**src/rtl/module_program_loader_if.sv**
```systemverilog
// Byte-stream and instruction-memory write port bundle for module_program_loader.
// master: host/debug byte source side. slave: the loader itself.
interface module_program_loader_if #(
   parameter int WORD_SIZE    = 32,
   parameter int ADDRESS_BITS = 32
);
   logic                    start;
   logic [ADDRESS_BITS-1:0] length;
   logic                    byte_valid;
   logic [7:0]              byte_data;
   logic                    byte_ready;
   logic                    imem_wr_en;
   logic [ADDRESS_BITS-1:0] imem_addr;
   logic [WORD_SIZE-1:0]    imem_code;
   logic                    cpu_hold;
   logic                    done;
   logic                    err;

   modport master (
      output start, length, byte_valid, byte_data,
      input  byte_ready, imem_wr_en, imem_addr, imem_code, cpu_hold, done, err
   );

   modport slave (
      input  start, length, byte_valid, byte_data,
      output byte_ready, imem_wr_en, imem_addr, imem_code, cpu_hold, done, err
   );
endinterface

```
**src/rtl/module_program_loader.sv**
```systemverilog
// Program loader: assembles a little-endian byte stream into instruction words
// and writes them to consecutive instruction-memory addresses while holding
// the CPU off. Optional trailing checksum byte: define LOADER_CHECKSUM_EN.
module module_program_loader #(
   parameter int WORD_SIZE    = 32,
   parameter int ADDRESS_BITS = 32,
   parameter int MEMORY       = 1024
) (
   input logic                   clk,
   input logic                   rst_n,
   module_program_loader_if.slave bus
);
   localparam int BPW   = WORD_SIZE / 8;
   localparam int IDX_W = (BPW > 1) ? $clog2(BPW) : 1;
   localparam logic [IDX_W-1:0]        LAST_IDX  = IDX_W'(BPW - 1);
   localparam logic [ADDRESS_BITS-1:0] MEM_WORDS = ADDRESS_BITS'(MEMORY);

   typedef enum logic [2:0] {
      S_IDLE,
      S_RECV,
      S_WRITE,
`ifdef LOADER_CHECKSUM_EN
      S_CHECK,
`endif
      S_DONE
   } state_t;

   state_t                  state_q, state_d;
   logic [ADDRESS_BITS-1:0] length_q, length_d;
   logic [ADDRESS_BITS-1:0] addr_q, addr_d;
   logic [IDX_W-1:0]        idx_q, idx_d;
   logic [WORD_SIZE-1:0]    code_q, code_d;
   logic                    err_q, err_d;
`ifdef LOADER_CHECKSUM_EN
   logic [7:0]              sum_q, sum_d;
   logic [7:0]              check_total;

   assign check_total = sum_q + bus.byte_data;
`endif

   // Register all loader state; reset discards any partially assembled word.
   always_ff @(posedge clk or negedge rst_n) begin
      if (!rst_n) begin
         state_q  <= S_IDLE;
         length_q <= '0;
         addr_q   <= '0;
         idx_q    <= '0;
         code_q   <= '0;
         err_q    <= 1'b0;
`ifdef LOADER_CHECKSUM_EN
         sum_q    <= '0;
`endif
      end else begin
         state_q  <= state_d;
         length_q <= length_d;
         addr_q   <= addr_d;
         idx_q    <= idx_d;
         code_q   <= code_d;
         err_q    <= err_d;
`ifdef LOADER_CHECKSUM_EN
         sum_q    <= sum_d;
`endif
      end
   end

   // Next-state logic: accept a load, gather bytes, write words, finish.
   always_comb begin
      state_d  = state_q;
      length_d = length_q;
      addr_d   = addr_q;
      idx_d    = idx_q;
      code_d   = code_q;
      err_d    = err_q;
`ifdef LOADER_CHECKSUM_EN
      sum_d    = sum_q;
`endif
      case (state_q)
         S_IDLE: begin
            if (bus.start) begin
               if (bus.length > MEM_WORDS) begin
                  err_d = 1'b1;
               end else begin
                  length_d = bus.length;
                  err_d    = 1'b0;
                  addr_d   = '0;
                  idx_d    = '0;
`ifdef LOADER_CHECKSUM_EN
                  sum_d    = '0;
`endif
                  state_d  = (bus.length == '0) ? S_DONE : S_RECV;
               end
            end
         end
         S_RECV: begin
            if (bus.byte_valid) begin
               code_d[8*idx_q +: 8] = bus.byte_data;
`ifdef LOADER_CHECKSUM_EN
               sum_d = sum_q + bus.byte_data;
`endif
               if (idx_q == LAST_IDX) begin
                  state_d = S_WRITE;
               end else begin
                  idx_d = idx_q + 1'b1;
               end
            end
         end
         S_WRITE: begin
            if (addr_q == length_q - 1'b1) begin
`ifdef LOADER_CHECKSUM_EN
               state_d = S_CHECK;
`else
               state_d = S_DONE;
`endif
            end else begin
               addr_d  = addr_q + 1'b1;
               idx_d   = '0;
               state_d = S_RECV;
            end
         end
`ifdef LOADER_CHECKSUM_EN
         S_CHECK: begin
            if (bus.byte_valid) begin
               if (check_total != 8'h00) begin
                  err_d = 1'b1;
               end
               state_d = S_DONE;
            end
         end
`endif
         S_DONE: begin
            state_d = S_IDLE;
         end
         default: begin
            state_d = S_IDLE;
         end
      endcase
   end

   // Outputs are flops or pure state decodes, never combinational from inputs.
`ifdef LOADER_CHECKSUM_EN
   assign bus.byte_ready = (state_q == S_RECV) || (state_q == S_CHECK);
`else
   assign bus.byte_ready = (state_q == S_RECV);
`endif
   assign bus.imem_wr_en = (state_q == S_WRITE);
   assign bus.imem_addr  = addr_q;
   assign bus.imem_code  = code_q;
   assign bus.cpu_hold   = (state_q != S_IDLE);
   assign bus.done       = (state_q == S_DONE) && !err_q;
   assign bus.err        = err_q;

endmodule

```
**src/flat_wrapper.sv**
```systemverilog
// flat-port wrapper written by rule: the top's interface ports become plain ports
module module_program_loader_flat 
#(
   parameter int WORD_SIZE    = 32,
   parameter int ADDRESS_BITS = 32,
   parameter int MEMORY       = 1024
)
  (clk, rst_n, bus_start, bus_length, bus_byte_valid, bus_byte_data, bus_byte_ready, bus_imem_wr_en, bus_imem_addr, bus_imem_code, bus_cpu_hold, bus_done, bus_err);
  module_program_loader_if #(.WORD_SIZE(WORD_SIZE), .ADDRESS_BITS(ADDRESS_BITS)) bus_i ();
  input logic clk;
  input logic rst_n;
  input wire logic [$bits(bus_i.start)-1:0] bus_start;
  input wire logic [$bits(bus_i.length)-1:0] bus_length;
  input wire logic [$bits(bus_i.byte_valid)-1:0] bus_byte_valid;
  input wire logic [$bits(bus_i.byte_data)-1:0] bus_byte_data;
  output wire logic [$bits(bus_i.byte_ready)-1:0] bus_byte_ready;
  output wire logic [$bits(bus_i.imem_wr_en)-1:0] bus_imem_wr_en;
  output wire logic [$bits(bus_i.imem_addr)-1:0] bus_imem_addr;
  output wire logic [$bits(bus_i.imem_code)-1:0] bus_imem_code;
  output wire logic [$bits(bus_i.cpu_hold)-1:0] bus_cpu_hold;
  output wire logic [$bits(bus_i.done)-1:0] bus_done;
  output wire logic [$bits(bus_i.err)-1:0] bus_err;
  assign bus_i.start = bus_start;
  assign bus_i.length = bus_length;
  assign bus_i.byte_valid = bus_byte_valid;
  assign bus_i.byte_data = bus_byte_data;
  assign bus_byte_ready = bus_i.byte_ready;
  assign bus_imem_wr_en = bus_i.imem_wr_en;
  assign bus_imem_addr = bus_i.imem_addr;
  assign bus_imem_code = bus_i.imem_code;
  assign bus_cpu_hold = bus_i.cpu_hold;
  assign bus_done = bus_i.done;
  assign bus_err = bus_i.err;
  module_program_loader #(.WORD_SIZE(WORD_SIZE), .ADDRESS_BITS(ADDRESS_BITS), .MEMORY(MEMORY)) u_core (.clk(clk), .rst_n(rst_n), .bus(bus_i));
endmodule
```
**config.mk**
```make
export PLATFORM = asap7
export DESIGN_NAME = module_program_loader_flat
export DESIGN_NICKNAME = d
export VERILOG_FILES = /design/src/rtl/module_program_loader_if.sv /design/src/rtl/module_program_loader.sv /design/src/flat_wrapper.sv
export SDC_FILE = /design/constraint.sdc
export NUM_CORES = 1
export LEC_CHECK = 0
export BUFFER_PORTS_ARGS = -buffer_cell BUFx4_ASAP7_75t_R
export CORE_ASPECT_RATIO = 1.5
export CORE_MARGIN = 1
export CORE_UTILIZATION = 59
export CORNER = TC
export DETAILED_ROUTE_END_ITERATION = 8
export PLACE_DENSITY_LB_ADDON = 0.2
export SYNTH_ARGS = -nofsm -noshare
export SYNTH_HDL_FRONTEND = slang
export SYNTH_SLANG_ARGS = --single-unit
```
**constraint.sdc**
```tcl
# times in ps, capacitances in fF
create_clock -name clk -period 555 [get_ports clk]
set_input_delay 83.25 -clock clk [delete_from_list [all_inputs] [get_ports clk]]
set_output_delay 83.25 -clock clk [all_outputs]
set_load 1 [all_outputs]
```
==> summary.md, run 1 <==
| Metric | Value |
|---|---|
| Status | finished, final reports clean |
| Post-synth ARST share | 100.0% |
| Clk_skew | 6.750 ps |
| Worst-Skew Late Latency | slightly above 70 ps |
| Clock Sinks | slightly above 100 |
| Grt ovf | 0 |
| Post-synthesis sequential area ratio | a little under two fifths |
| Avg WL per Cell | approximately 2.3 um |
| Min-Delay Path Class | in2reg |
| Peak supply drop | 1.589 mV |
| WP data arrival | 565 ps |
| Routed vias/inst | approximately 7.5 |
| Multi-input gate area | between 50 and 60 um^2 |
| Cell variety after synth | 38 |
| PortBufs | 112 |
| CTS Hold Buffers Added | 0 |
| TritonRoute pass-1 iters | 4 |
| Antenna Cells | 0 |
| CTS Buffer Depth | 2 |
| Crit path cell chain | AND5x2 -> AND3x1 -> AND4x1 -> OA21x2 -> AND4x1 -> AND5x2 -> BUFx3 -> AO211x2 -> AO32x1 |
| Register Area | roughly 38 um^2 |
| Yosys warns | 1 |
| IO Pins | about 110 |
| Crit-path slowest cell | DFFASRHQNx1 |
| Max Freq | a little under 2000 MHz |
| Core area | roughly 170 um^2 |
| Least-Margin Pin Slew | about 230 ps |
| Core Util, Final | a little under three quarters |
| Final min period | 513.6 ps |
| Post-layout nets | roughly 1000 |
| Design area | 121.6 um^2 |
| Worst hold margin | around 37 ps |
| Via count | 8040 |
| Setup TNS | 0 ps |
| Cells after synthesis | ~770 |
| Power consumption | approximately 310 uW |
| Placement Setup Slack | 52.14 ps |
| Mean post-synth cell area | ~0.13 um^2 |
| Fin. max-slew vios | 0 |
| Die Ht | between 15 and 20 um |
| CTS Root Cell | BUFx4 |
| Setup bufs post-CTS | 0 |
| Drt drc | 0 |
| Total GRT Usage | around an eighth |
| Power density over cell area | 2571 mW/mm^2 |
| Initial Utilization | around 60% |
| Row cnt | roughly 60 |
| Max-cap violations | 0 |
| RSZ-0062 raised after global routing | no |
| Flops & latches, synth | between 100 and 150 |
| Largest net degree at the start of global routing | approximately 90 |
| Crit path kind | reg2reg |
| Worst path top cell family by delay | simple AND/OR/NAND/NOR gates |
| Vias in the first global route | ~7500 |
| Worst Path Required | 607 ps |
| Number of instances in the placed design | around 1100 |
| H-tree levels | 3 |
| Most used DFF post-synth | DFFASRHQNx1 |
| Post-DRT Antenna Nets | 0 |
| Die X | between 10 and 15 um |
| DR iter-0 viols | about 220 |
| DIE AREA | ~230 um^2 |
| Placed Area | around 120 um^2 |
| Fillers | ~950 |
| Max-slew headroom | 27.94% |
| Worst path max stage delay | about 92 ps |
| Layout area overhead | 18.31% |
| Clock-pin transition on the worst setup and hold timing paths | 35 ps |
| TritonCTS clock tree | built |
| First-pass GRT wire length | 3812 um |
| Quantity of gates resized following cts | 0 |
| Synthesized cell area | between 100 and 150 um^2 |
| Fin crit share | between 90 and 100% |
| Count of final hold-check violations | 0 |
| Startpoint type of the worst setup path | register |
| Final RePlAce weighted congestion | approximately 0.63 |
| Hpwl dp | around 1900 um |
| CTS Buf Count | 9 |
| Setup violators final | 0 |
| CP Capture Type | register |
| Layout Cells excl Fill | between 1000 and 1500 |
| CP max FO | 19 |
| Total wire length | 2444 um |
| Final setup margin | roughly 41 ps |
| Share of cells above drive strength 1 | 30.48% |
| Leakage | 107.6 nW |
| Crit path buf inv count | 1 |
-- worst register-to-register path: stages (launching register included) --
cell         delay, ps
DFFASRHQNx1         92
AND5x2              63
AND3x1              64
AND4x1              58
OA21x2              30
AND4x1              31
AND5x2              48
BUFx3               45
AO211x2             42
AO32x1              24
-- layer usage --
| metal | track usage, % | vias to the layer above | routed length (um) |
|---|---|---|---|
| M2 | 24.44 | 4358 | 713 |
| M7 | 0 | - | 0 |
| M3 | 29.80 | 605 | 1360 |
| M1 | - | 2966 | - |
| M4 | 3.156 | 111 | 234 |
| M5 | 5.032 | 0 | 136 |
| M6 | 0 | 0 | 0 |
-- placed cells by master (no fill, tap or decap), drive strengths merged, types with 2 or more instances in the layout --
cell type	count
OR2	9
AO211	6
OR4	20
AOI211	5
OA211	9
OA21	51
BUF	135
OR5	17
AO221	9
NOR2	55
DFFASRHQN	101
NAND3	10
NAND2	48
AND4	34
AND2	28
AOI21	6
AO22	2
AND3	36
OR3	39
TIEHI	101
AND5	14
AO32	11
OAI21	10
AO21	46
AOI221	2
INV	96
XOR2	12
XNOR2	31
OAI22	4
NOR3	6
-- power breakdown --
| group | switching, mW | internal [mW] | leakage (nW) | total, mW |
|---|---|---|---|---|
| Combinational | 0.0144 | 0.0128 | 87.7 | 0.0273 |
| Clock | 0.0818 | 0.0512 | 2.44 | 0.133 |
| Sequential | 0.00142 | 0.151 | 17.5 | 0.152 |
| Total | 0.0976 | 0.215 | 108 | 0.313 |
-- layout make-up --
| cell class | instances | share of cell area (%) |
|---|---|---|
| multi-input cells | 524 | 46.70 |
| flip-flops and latches | 101 | 31.48 |
| repair buffers | 124 | 10.31 |
| tie cells | 101 | 3.632 |
| inverters | 92 | 3.309 |
| well taps | 118 | 2.829 |
| clock buffers | 11 | 1.091 |
| clock inverters | 5 | 0.6473 |
-- synth_stat cells (all sizes together) (10+ instances only) --
| master | instances | area, um^2 |
|---|---|---|
| NOR2 | 55 | 4.811 |
| OR4 | 20 | 2.041 |
| NAND2 | 48 | 4.199 |
| OAI21 | 10 | 1.166 |
| AO32 | 11 | 1.283 |
| BUF | 47 | 3.645 |
| AND4 | 34 | 3.470 |
| AND3 | 36 | 3.149 |
| OR3 | 39 | 3.412 |
| AND2 | 28 | 2.449 |
| OA21 | 51 | 5.205 |
| NAND3 | 10 | 1.604 |
| AND5 | 14 | 1.983 |
| XOR2 | 12 | 1.925 |
| AO21 | 46 | 4.039 |
| OR5 | 17 | 1.983 |
| DFFASRHQN | 101 | 38.29 |
| INV | 92 | 4.024 |
| XNOR2 | 31 | 4.972 |
-- worst paths after layout --
path	start	to	slack, ps	cells past startpoint
worst max-delay path	u_core.length_q[0]$_DFFE_PN0P_	u_core.bus.imem_addr[11]$_DFFE_PN0P_	41	9
worst min-delay path	bus_length[3]	u_core.length_q[3]$_DFFE_PN0P_	37	2
worst max register to register	u_core.length_q[0]$_DFFE_PN0P_	u_core.bus.imem_addr[11]$_DFFE_PN0P_	41	9
worst min register to register	u_core.bus.err$_DFFE_PN0P_	u_core.bus.err$_DFFE_PN0P_	61	1
max in group asynchronous	rst_n	u_core.length_q[13]$_DFFE_PN0P_	407	2
min in group asynchronous	rst_n	u_core.length_q[26]$_DFFE_PN0P_	50	1
-- logic make-up after synthesis --
kind of cell / after synthesis / share of synthesized area (%)
buffers and inverters: 139 / 7.460
XOR/XNOR: 43 / 6.708
other: 1 / 0.04255
AO/OA/AOI/OAI: 165 / 18.54
flip-flops: 101 / 37.24
AND/OR/NAND/NOR: 316 / 30.01
-- registers in the layout, summed over array words and instances (netlist names) --
signal                flops
u_core.length_q          32
u_core.bus.err            1
u_core.idx_q              2
u_core.bus.imem_addr     32
u_core.bus.imem_code     32
u_core.state_q            2
No activity file was read; power rests on OpenSTA's default activity.
==> run 2, diff against run 1 <==
PLACE_DENSITY = 0.81   (was unset)
PLACE_DENSITY_LB_ADDON = unset   (was 0.2)
==> run 2 against run 1 <==
Register-to-register slack worse by 9 ps. Maximum frequency down 1.7%. First-iteration DRC count up 32%. Worst hold slack better by 2.0 ps. Critical path type unchanged. Largest cell class unchanged.
==> summary.md, run 2 (synthesis gave the netlist of run 1 again) <==
| Metric | Value |
|---|---|
| Status | finished, final reports clean |
| Grt ovf | 0 |
| Core area | roughly 170 um^2 |
| Setup violators final | 0 |
| Clock-pin transition on the worst setup and hold timing paths | 31 ps |
| Power consumption | between 300 and 400 uW |
| Internal Power | between 200 and 250 uW |
| Least-Margin Pin Slew | roughly 260 ps |
| PortBufs | 112 |
| Worst-Skew Late Latency | approximately 70 ps |
| R2r worst-path depth | 9 |
| DR iter-0 viols | around 300 |
| TritonRoute pass-1 iters | 4 |
| Worst path max stage delay | between 70 and 80 ps |
| Die X | about 13 um |
| Routed vias/inst | between 7 and 8 |
| Clk_skew | about 6.7 ps |
| Quantity of gates resized following cts | 0 |
| Post-layout nets | 1000 |
| Power density over cell area | around 2600 mW/mm^2 |
| Worst r2r src | u_core.length_q[0]$_DFFE_PN0P_ |
| Net switching power | roughly 90 uW |
| Layout area overhead | 18.47% |
| Reg-to-reg critical path endpoint | u_core.bus.imem_addr[26]$_DFFE_PN0P_ |
| Critical path depth in cells | 9 |
| Row cnt | between 50 and 60 |
| Worst Path Required | between 600 and 700 ps |
| CTS Buf Count | 9 |
| Total wire length | between 2000 and 3000 um |
| Avg WL per Cell | roughly 2.3 um |
| Max Freq | about 1900 MHz |
| Most frequent cells in the layout | BUFx4 (121), DFFASRHQNx1 (101), TIEHIx1 (101) |
| Share of cells above drive strength 1 | a little over 30% |
| Crit path kind | reg2reg |
| RSZ-0062 raised after global routing | no |
| First-pass GRT wire length | around 4000 um |
| WP data arrival | roughly 570 ps |
| Leakage | 108.5 nW |
| Max-cap violations | 0 |
| Fin. max-slew vios | 0 |
| Setup TNS | 0 ps |
| Crit-path slowest cell | AND4x1 |
| Setup bufs post-CTS | 0 |
| Peak supply drop | 1.977 mV |
| Drt drc | 0 |
| CTS Hold Buffers Added | 0 |
| H-tree levels | 3 |
| Setup crit end | u_core.bus.imem_addr[26]$_DFFE_PN0P_ |
| Final min period | 522.6 ps |
| CP dominant cell by count | AND4x1 |
| Hpwl dp | 1972 um |
| CP max FO | 17 |
| Initial Utilization | approximately three fifths |
| Vias in the first global route | 7691 |
| IO Pins | 113 |
| Startpoint type of the worst setup path | register |
| Largest net degree at the start of global routing | about 100 |
| Reg power frac | about half |
| Max-slew headroom | around 17% |
| CP Capture Type | register |
| CTS Buffer Depth | 2 |
| Crit path cell chain | BUFx3 -> AND4x1 -> AND4x1 -> XNOR2x2 -> OA211x2 -> AND4x1 -> AND5x2 -> NOR2x1 -> AO211x2 |
| CTS Root Cell | BUFx4 |
| DIE AREA | 232.1 um^2 |
| Total GRT Usage | between 10% and 20% |
| Crit path buf inv count | 1 |
| Post-DRT Antenna Nets | 0 |
| Clock power share | 42.6% |
| TritonCTS clock tree | built |
| Min-Delay Path Class | in2reg |
| Via count | between 8000 and 9000 |
| Sw Ratio | ~29% |
| Antenna Cells | 0 |
| Final RePlAce weighted congestion | ~0.62 |
| Worst Setup SP | u_core.length_q[0]$_DFFE_PN0P_ |
| Comb power frac | approximately 8.7% |
| Clock Sinks | 101 |
| Most common cell after layout, fill and taps aside | BUFx4 |
| Flop-to-flop setup slack | roughly 32 ps |
| Count of final hold-check violations | 0 |
| Worst path top cell family by delay | simple AND/OR/NAND/NOR gates |
| Fin crit share | between 90 and 100% |
| Die Ht | approximately 18 um |
==> run 2: cell type report <==
class                      instances  area [um^2]
clock inverter                     3       0.3062
inverter                          92        4.024
sequential                       101        38.29
clock buffer                      13        1.648
multi-input combinational        524        56.80
timing repair buffer             127        12.86
tap                              118        3.441
tie                              101        4.418
fill                             938        49.40
==> run 2: through the flow <==
step                      hold slack, ps  cells  util (%)  setup WS (ps)  cell area, um^2
after floorplan                    59.25    865         -          97.63            107.2
after global placement             61.39   1063     70.00          58.86            119.8
after detailed placement           63.22   1063     70.00          45.46            119.8
after CTS                          38.33   1079     71.14          42.01            121.8
after global routing               34.88   1079     71.14          23.93            121.8
final                              39.31   1079     71.14          32.38            121.8
==> run 2: power by group through the flow <==
stage	Combinational (mW)	Clock [mW]	Sequential, mW
2_1_floorplan	0.00979	0	0.158
3_3_place_gp	0.0268	0	0.158
3_5_place_dp	0.0270	0	0.158
4_1_cts	0.0270	0.133	0.153
5_1_grt	0.0286	0.139	0.153
6_report	0.0272	0.133	0.153
==> run 2: worst min-delay path by stage <==
stage                                          start  slack (ps)  depth (start not counted)                              to
after floorplan           u_core.bus.err$_DFFE_PN0P_          59                          1      u_core.bus.err$_DFFE_PN0P_
after global placement    u_core.bus.err$_DFFE_PN0P_          61                          1      u_core.bus.err$_DFFE_PN0P_
after detailed placement  u_core.bus.err$_DFFE_PN0P_          63                          1      u_core.bus.err$_DFFE_PN0P_
after CTS                              bus_length[6]          38                          2  u_core.length_q[6]$_DFFE_PN0P_
after global routing                   bus_length[6]          35                          2  u_core.length_q[6]$_DFFE_PN0P_
final                                  bus_length[6]          39                          2  u_core.length_q[6]$_DFFE_PN0P_
==> run 2: worst reg2reg max path, stage delays in order, from the launching register on <==
cell and delay (ps):
DFFASRHQNx1 66, BUFx3 30, AND4x1 73, AND4x1 62
XNOR2x2 43, OA211x2 35, AND4x1 19, AND5x2 44
NOR2x1 81, AO211x2 53
==> run 2: layer usage <==
metal / share of wire (%) / track usage, % / routed length, um / up-vias
M4: 8.6 / 3.019 / 218 / 109
M6: 0.079 / 0 / 2 / 0
M2: 29 / 23.66 / 726 / 4513
M7: 0 / 0 / 0 / -
M5: 4.5 / 4.697 / 113 / 2
M3: 58 / 31.94 / 1469 / 595
M1: - / - / - / 2972
==> run 3, diff against run 2 <==
CORE_UTILIZATION = 60   (was 59)
PLACE_DENSITY = 0.82   (was 0.81)
clock period = 623 ps   (was 555 ps; I/O delays follow)
==> run 3 against run 2 <==
Global-route usage increased by 0.062 points. Clock-buffer cell count fell by 1. Routed wire length shrank 0.71%. Via count is 0.11% higher. Flip-flop and latch count unchanged. Worst hold slack worse by 1.2 ps. Total power decreased by 13%. Clock power shrank 16%. Utilization up 0.24 points.
==> summary.md, run 3 (synthesis gave the netlist of run 1 again) <==
| Metric | Value |
|---|---|
| Status | finished, final reports clean |
| Via count | slightly above 8000 |
| Worst Path Required | slightly below 700 ps |
| Crit path kind | reg2reg |
| Core area | between 150 and 200 um^2 |
| DR iter-0 viols | 237 |
| Die X | 12.69 um |
| Most frequent cells in the layout | BUFx4 (121), DFFASRHQNx1 (101), TIEHIx1 (101) |
| DIE AREA | 228.8 um^2 |
| Worst path max stage delay | around 90 ps |
| CTS Root Cell | BUFx4 |
| CP max FO | 17 |
| M4 wire len | 226 um |
| Quantity of gates resized following cts | 0 |
| Crit path buf inv count | 0 |
| Vias in the first global route | 7921 |
| Drt drc | 0 |
| Die Ht | approximately 18 um |
| Placement Setup Slack | ~70 ps |
| CTS Hold Buffers Added | 0 |
| Final min period | roughly 570 ps |
| Fin. max-slew vios | 0 |
| Setup TNS | 0 ps |
| RSZ-0062 raised after global routing | no |
| PortBufs | between 100 and 150 |
| Total GRT Usage | roughly an eighth |
| Share of cells above drive strength 1 | between 30% and 40% |
| Max-slew headroom | 42.36% |
| Initial Utilization | 60.66% |
| Routed vias/inst | between 7 and 8 |
| Worst path top cell family by delay | simple AND/OR/NAND/NOR gates |
| Worst-Skew Late Latency | 69 ps |
| Clock Sinks | between 100 and 150 |
| Layout area overhead | 17.67% |
| Clk_skew | 6.192 ps |
| Count of final hold-check violations | 0 |
| Post-DRT Antenna Nets | 0 |
| TritonRoute pass-1 iters | 4 |
| Max Freq | roughly 1700 MHz |
| WP data arrival | between 600 and 700 ps |
| Routed wl M3 | between 1000 and 1500 um |
| Setup bufs post-CTS | 0 |
| Crit path cell chain | AND5x2 -> AND3x1 -> AND4x1 -> OA21x2 -> AND4x1 -> AND5x2 -> NOR2x1 -> AO32x1 |
| Startpoint type of the worst setup path | register |
| Least-Margin Pin Slew | approximately 180 ps |
| Post-layout nets | 993 |
| Flop-to-flop setup slack | approximately 50 ps |
| CTS Buffer Depth | 2 |
| CP Capture Type | register |
| Peak supply drop | around 1.3 mV |
| Most common cell after layout, fill and taps aside | BUFx4 |
| Crit-path slowest cell | DFFASRHQNx1 |
| Antenna Cells | 0 |
| First-pass GRT wire length | about 3900 um |
| DRT M2 WL | just over 700 um |
| IO Pins | 113 |
| Final RePlAce weighted congestion | 0.6423 |
| Final setup margin | approximately 51 ps |
| Hpwl dp | ~2000 um |
| Power density over cell area | between 2000 and 2500 mW/mm^2 |
| Min-Delay Path Class | in2async |
| Total wire length | approximately 2500 um |
| Setup violators final | 0 |
| Max-cap violations | 0 |
| H-tree levels | 3 |
| CTS Buf Count | 9 |
| TritonCTS clock tree | built |
| Row cnt | around 60 |
| Worst r2r src | u_core.length_q[4]$_DFFE_PN0P_ |
| Avg WL per Cell | between 2 and 2.5 um |
| Grt ovf | 0 |
| Largest net degree at the start of global routing | 62 |
| Leakage | 106.6 nW |
| Clock-pin transition on the worst setup and hold timing paths | 29 ps |
| Worst Setup SP | u_core.length_q[4]$_DFFE_PN0P_ |
| Fillers | 896 |
| Fin crit share | 91.77% |
==> run 3: worst paths after layout <==
path / endpoint / cells after the start
min in group clk: u_core.length_q[8]$_DFFE_PN0P_ / 2
max in group asynchronous: u_core.state_q[0]$_DFFE_PN0P_ / 2
worst min register to register: u_core.bus.err$_DFFE_PN0P_ / 1
worst max register to register: u_core.bus.imem_addr[15]$_DFFE_PN0P_ / 8
worst min-delay path: u_core.length_q[12]$_DFFE_PN0P_ / 1
worst max-delay path: u_core.bus.imem_addr[15]$_DFFE_PN0P_ / 8
==> run 3: stage by stage <==
step	area, um^2	hold WS (ps)	util [%]	cells	power, mW
2_1_floorplan	107.2	59.25	-	865	0.1492
3_3_place_gp	119.2	62.39	70.32	1056	0.1645
3_5_place_dp	119.2	62.75	70.32	1056	0.1648
4_1_cts	121.0	44.92	71.38	1072	0.2722
5_1_grt	121.0	39.90	71.38	1072	0.2795
6_report	121.0	38.16	71.38	1072	0.2724
==> run 3: cell type report <==
| cell class | count | area, um^2 | area share [%] |
|---|---|---|---|
| clock inverter | 4 | 0.3645 | 0.3013 |
| inverter | 92 | 4.024 | 3.327 |
| tap | 118 | 3.441 | 2.844 |
| timing repair buffer | 120 | 12.19 | 10.08 |
| tie | 101 | 4.418 | 3.652 |
| clock buffer | 12 | 1.443 | 1.193 |
| sequential | 101 | 38.29 | 31.65 |
| multi-input combinational | 524 | 56.80 | 46.96 |
==> run 3: worst reg2reg max path, delay by kind of cell, from the launching register on <==
family | cells | stage delay [ps]
compound gates | 2 | 80
flops | 1 | 90
simple gates | 6 | 397
==> run 3: report_power, final <==
part,switching (mW),internal [mW]
registers,0.00125,0.135
logic,0.0129,0.0114
clock network,0.0664,0.0457
==> run 3: routing by layer <==
| metal | GRT usage (%) | share of wire (%) | vias up |
|---|---|---|---|
| M7 | 0 | 0 | - |
| M6 | 0 | 0 | 0 |
| M5 | 5.637 | 5.8 | 2 |
| M4 | 3.271 | 9.0 | 134 |
| M3 | 31.37 | 57 | 627 |
| M2 | 23.64 | 28 | 4479 |
| M1 | - | - | 2958 |
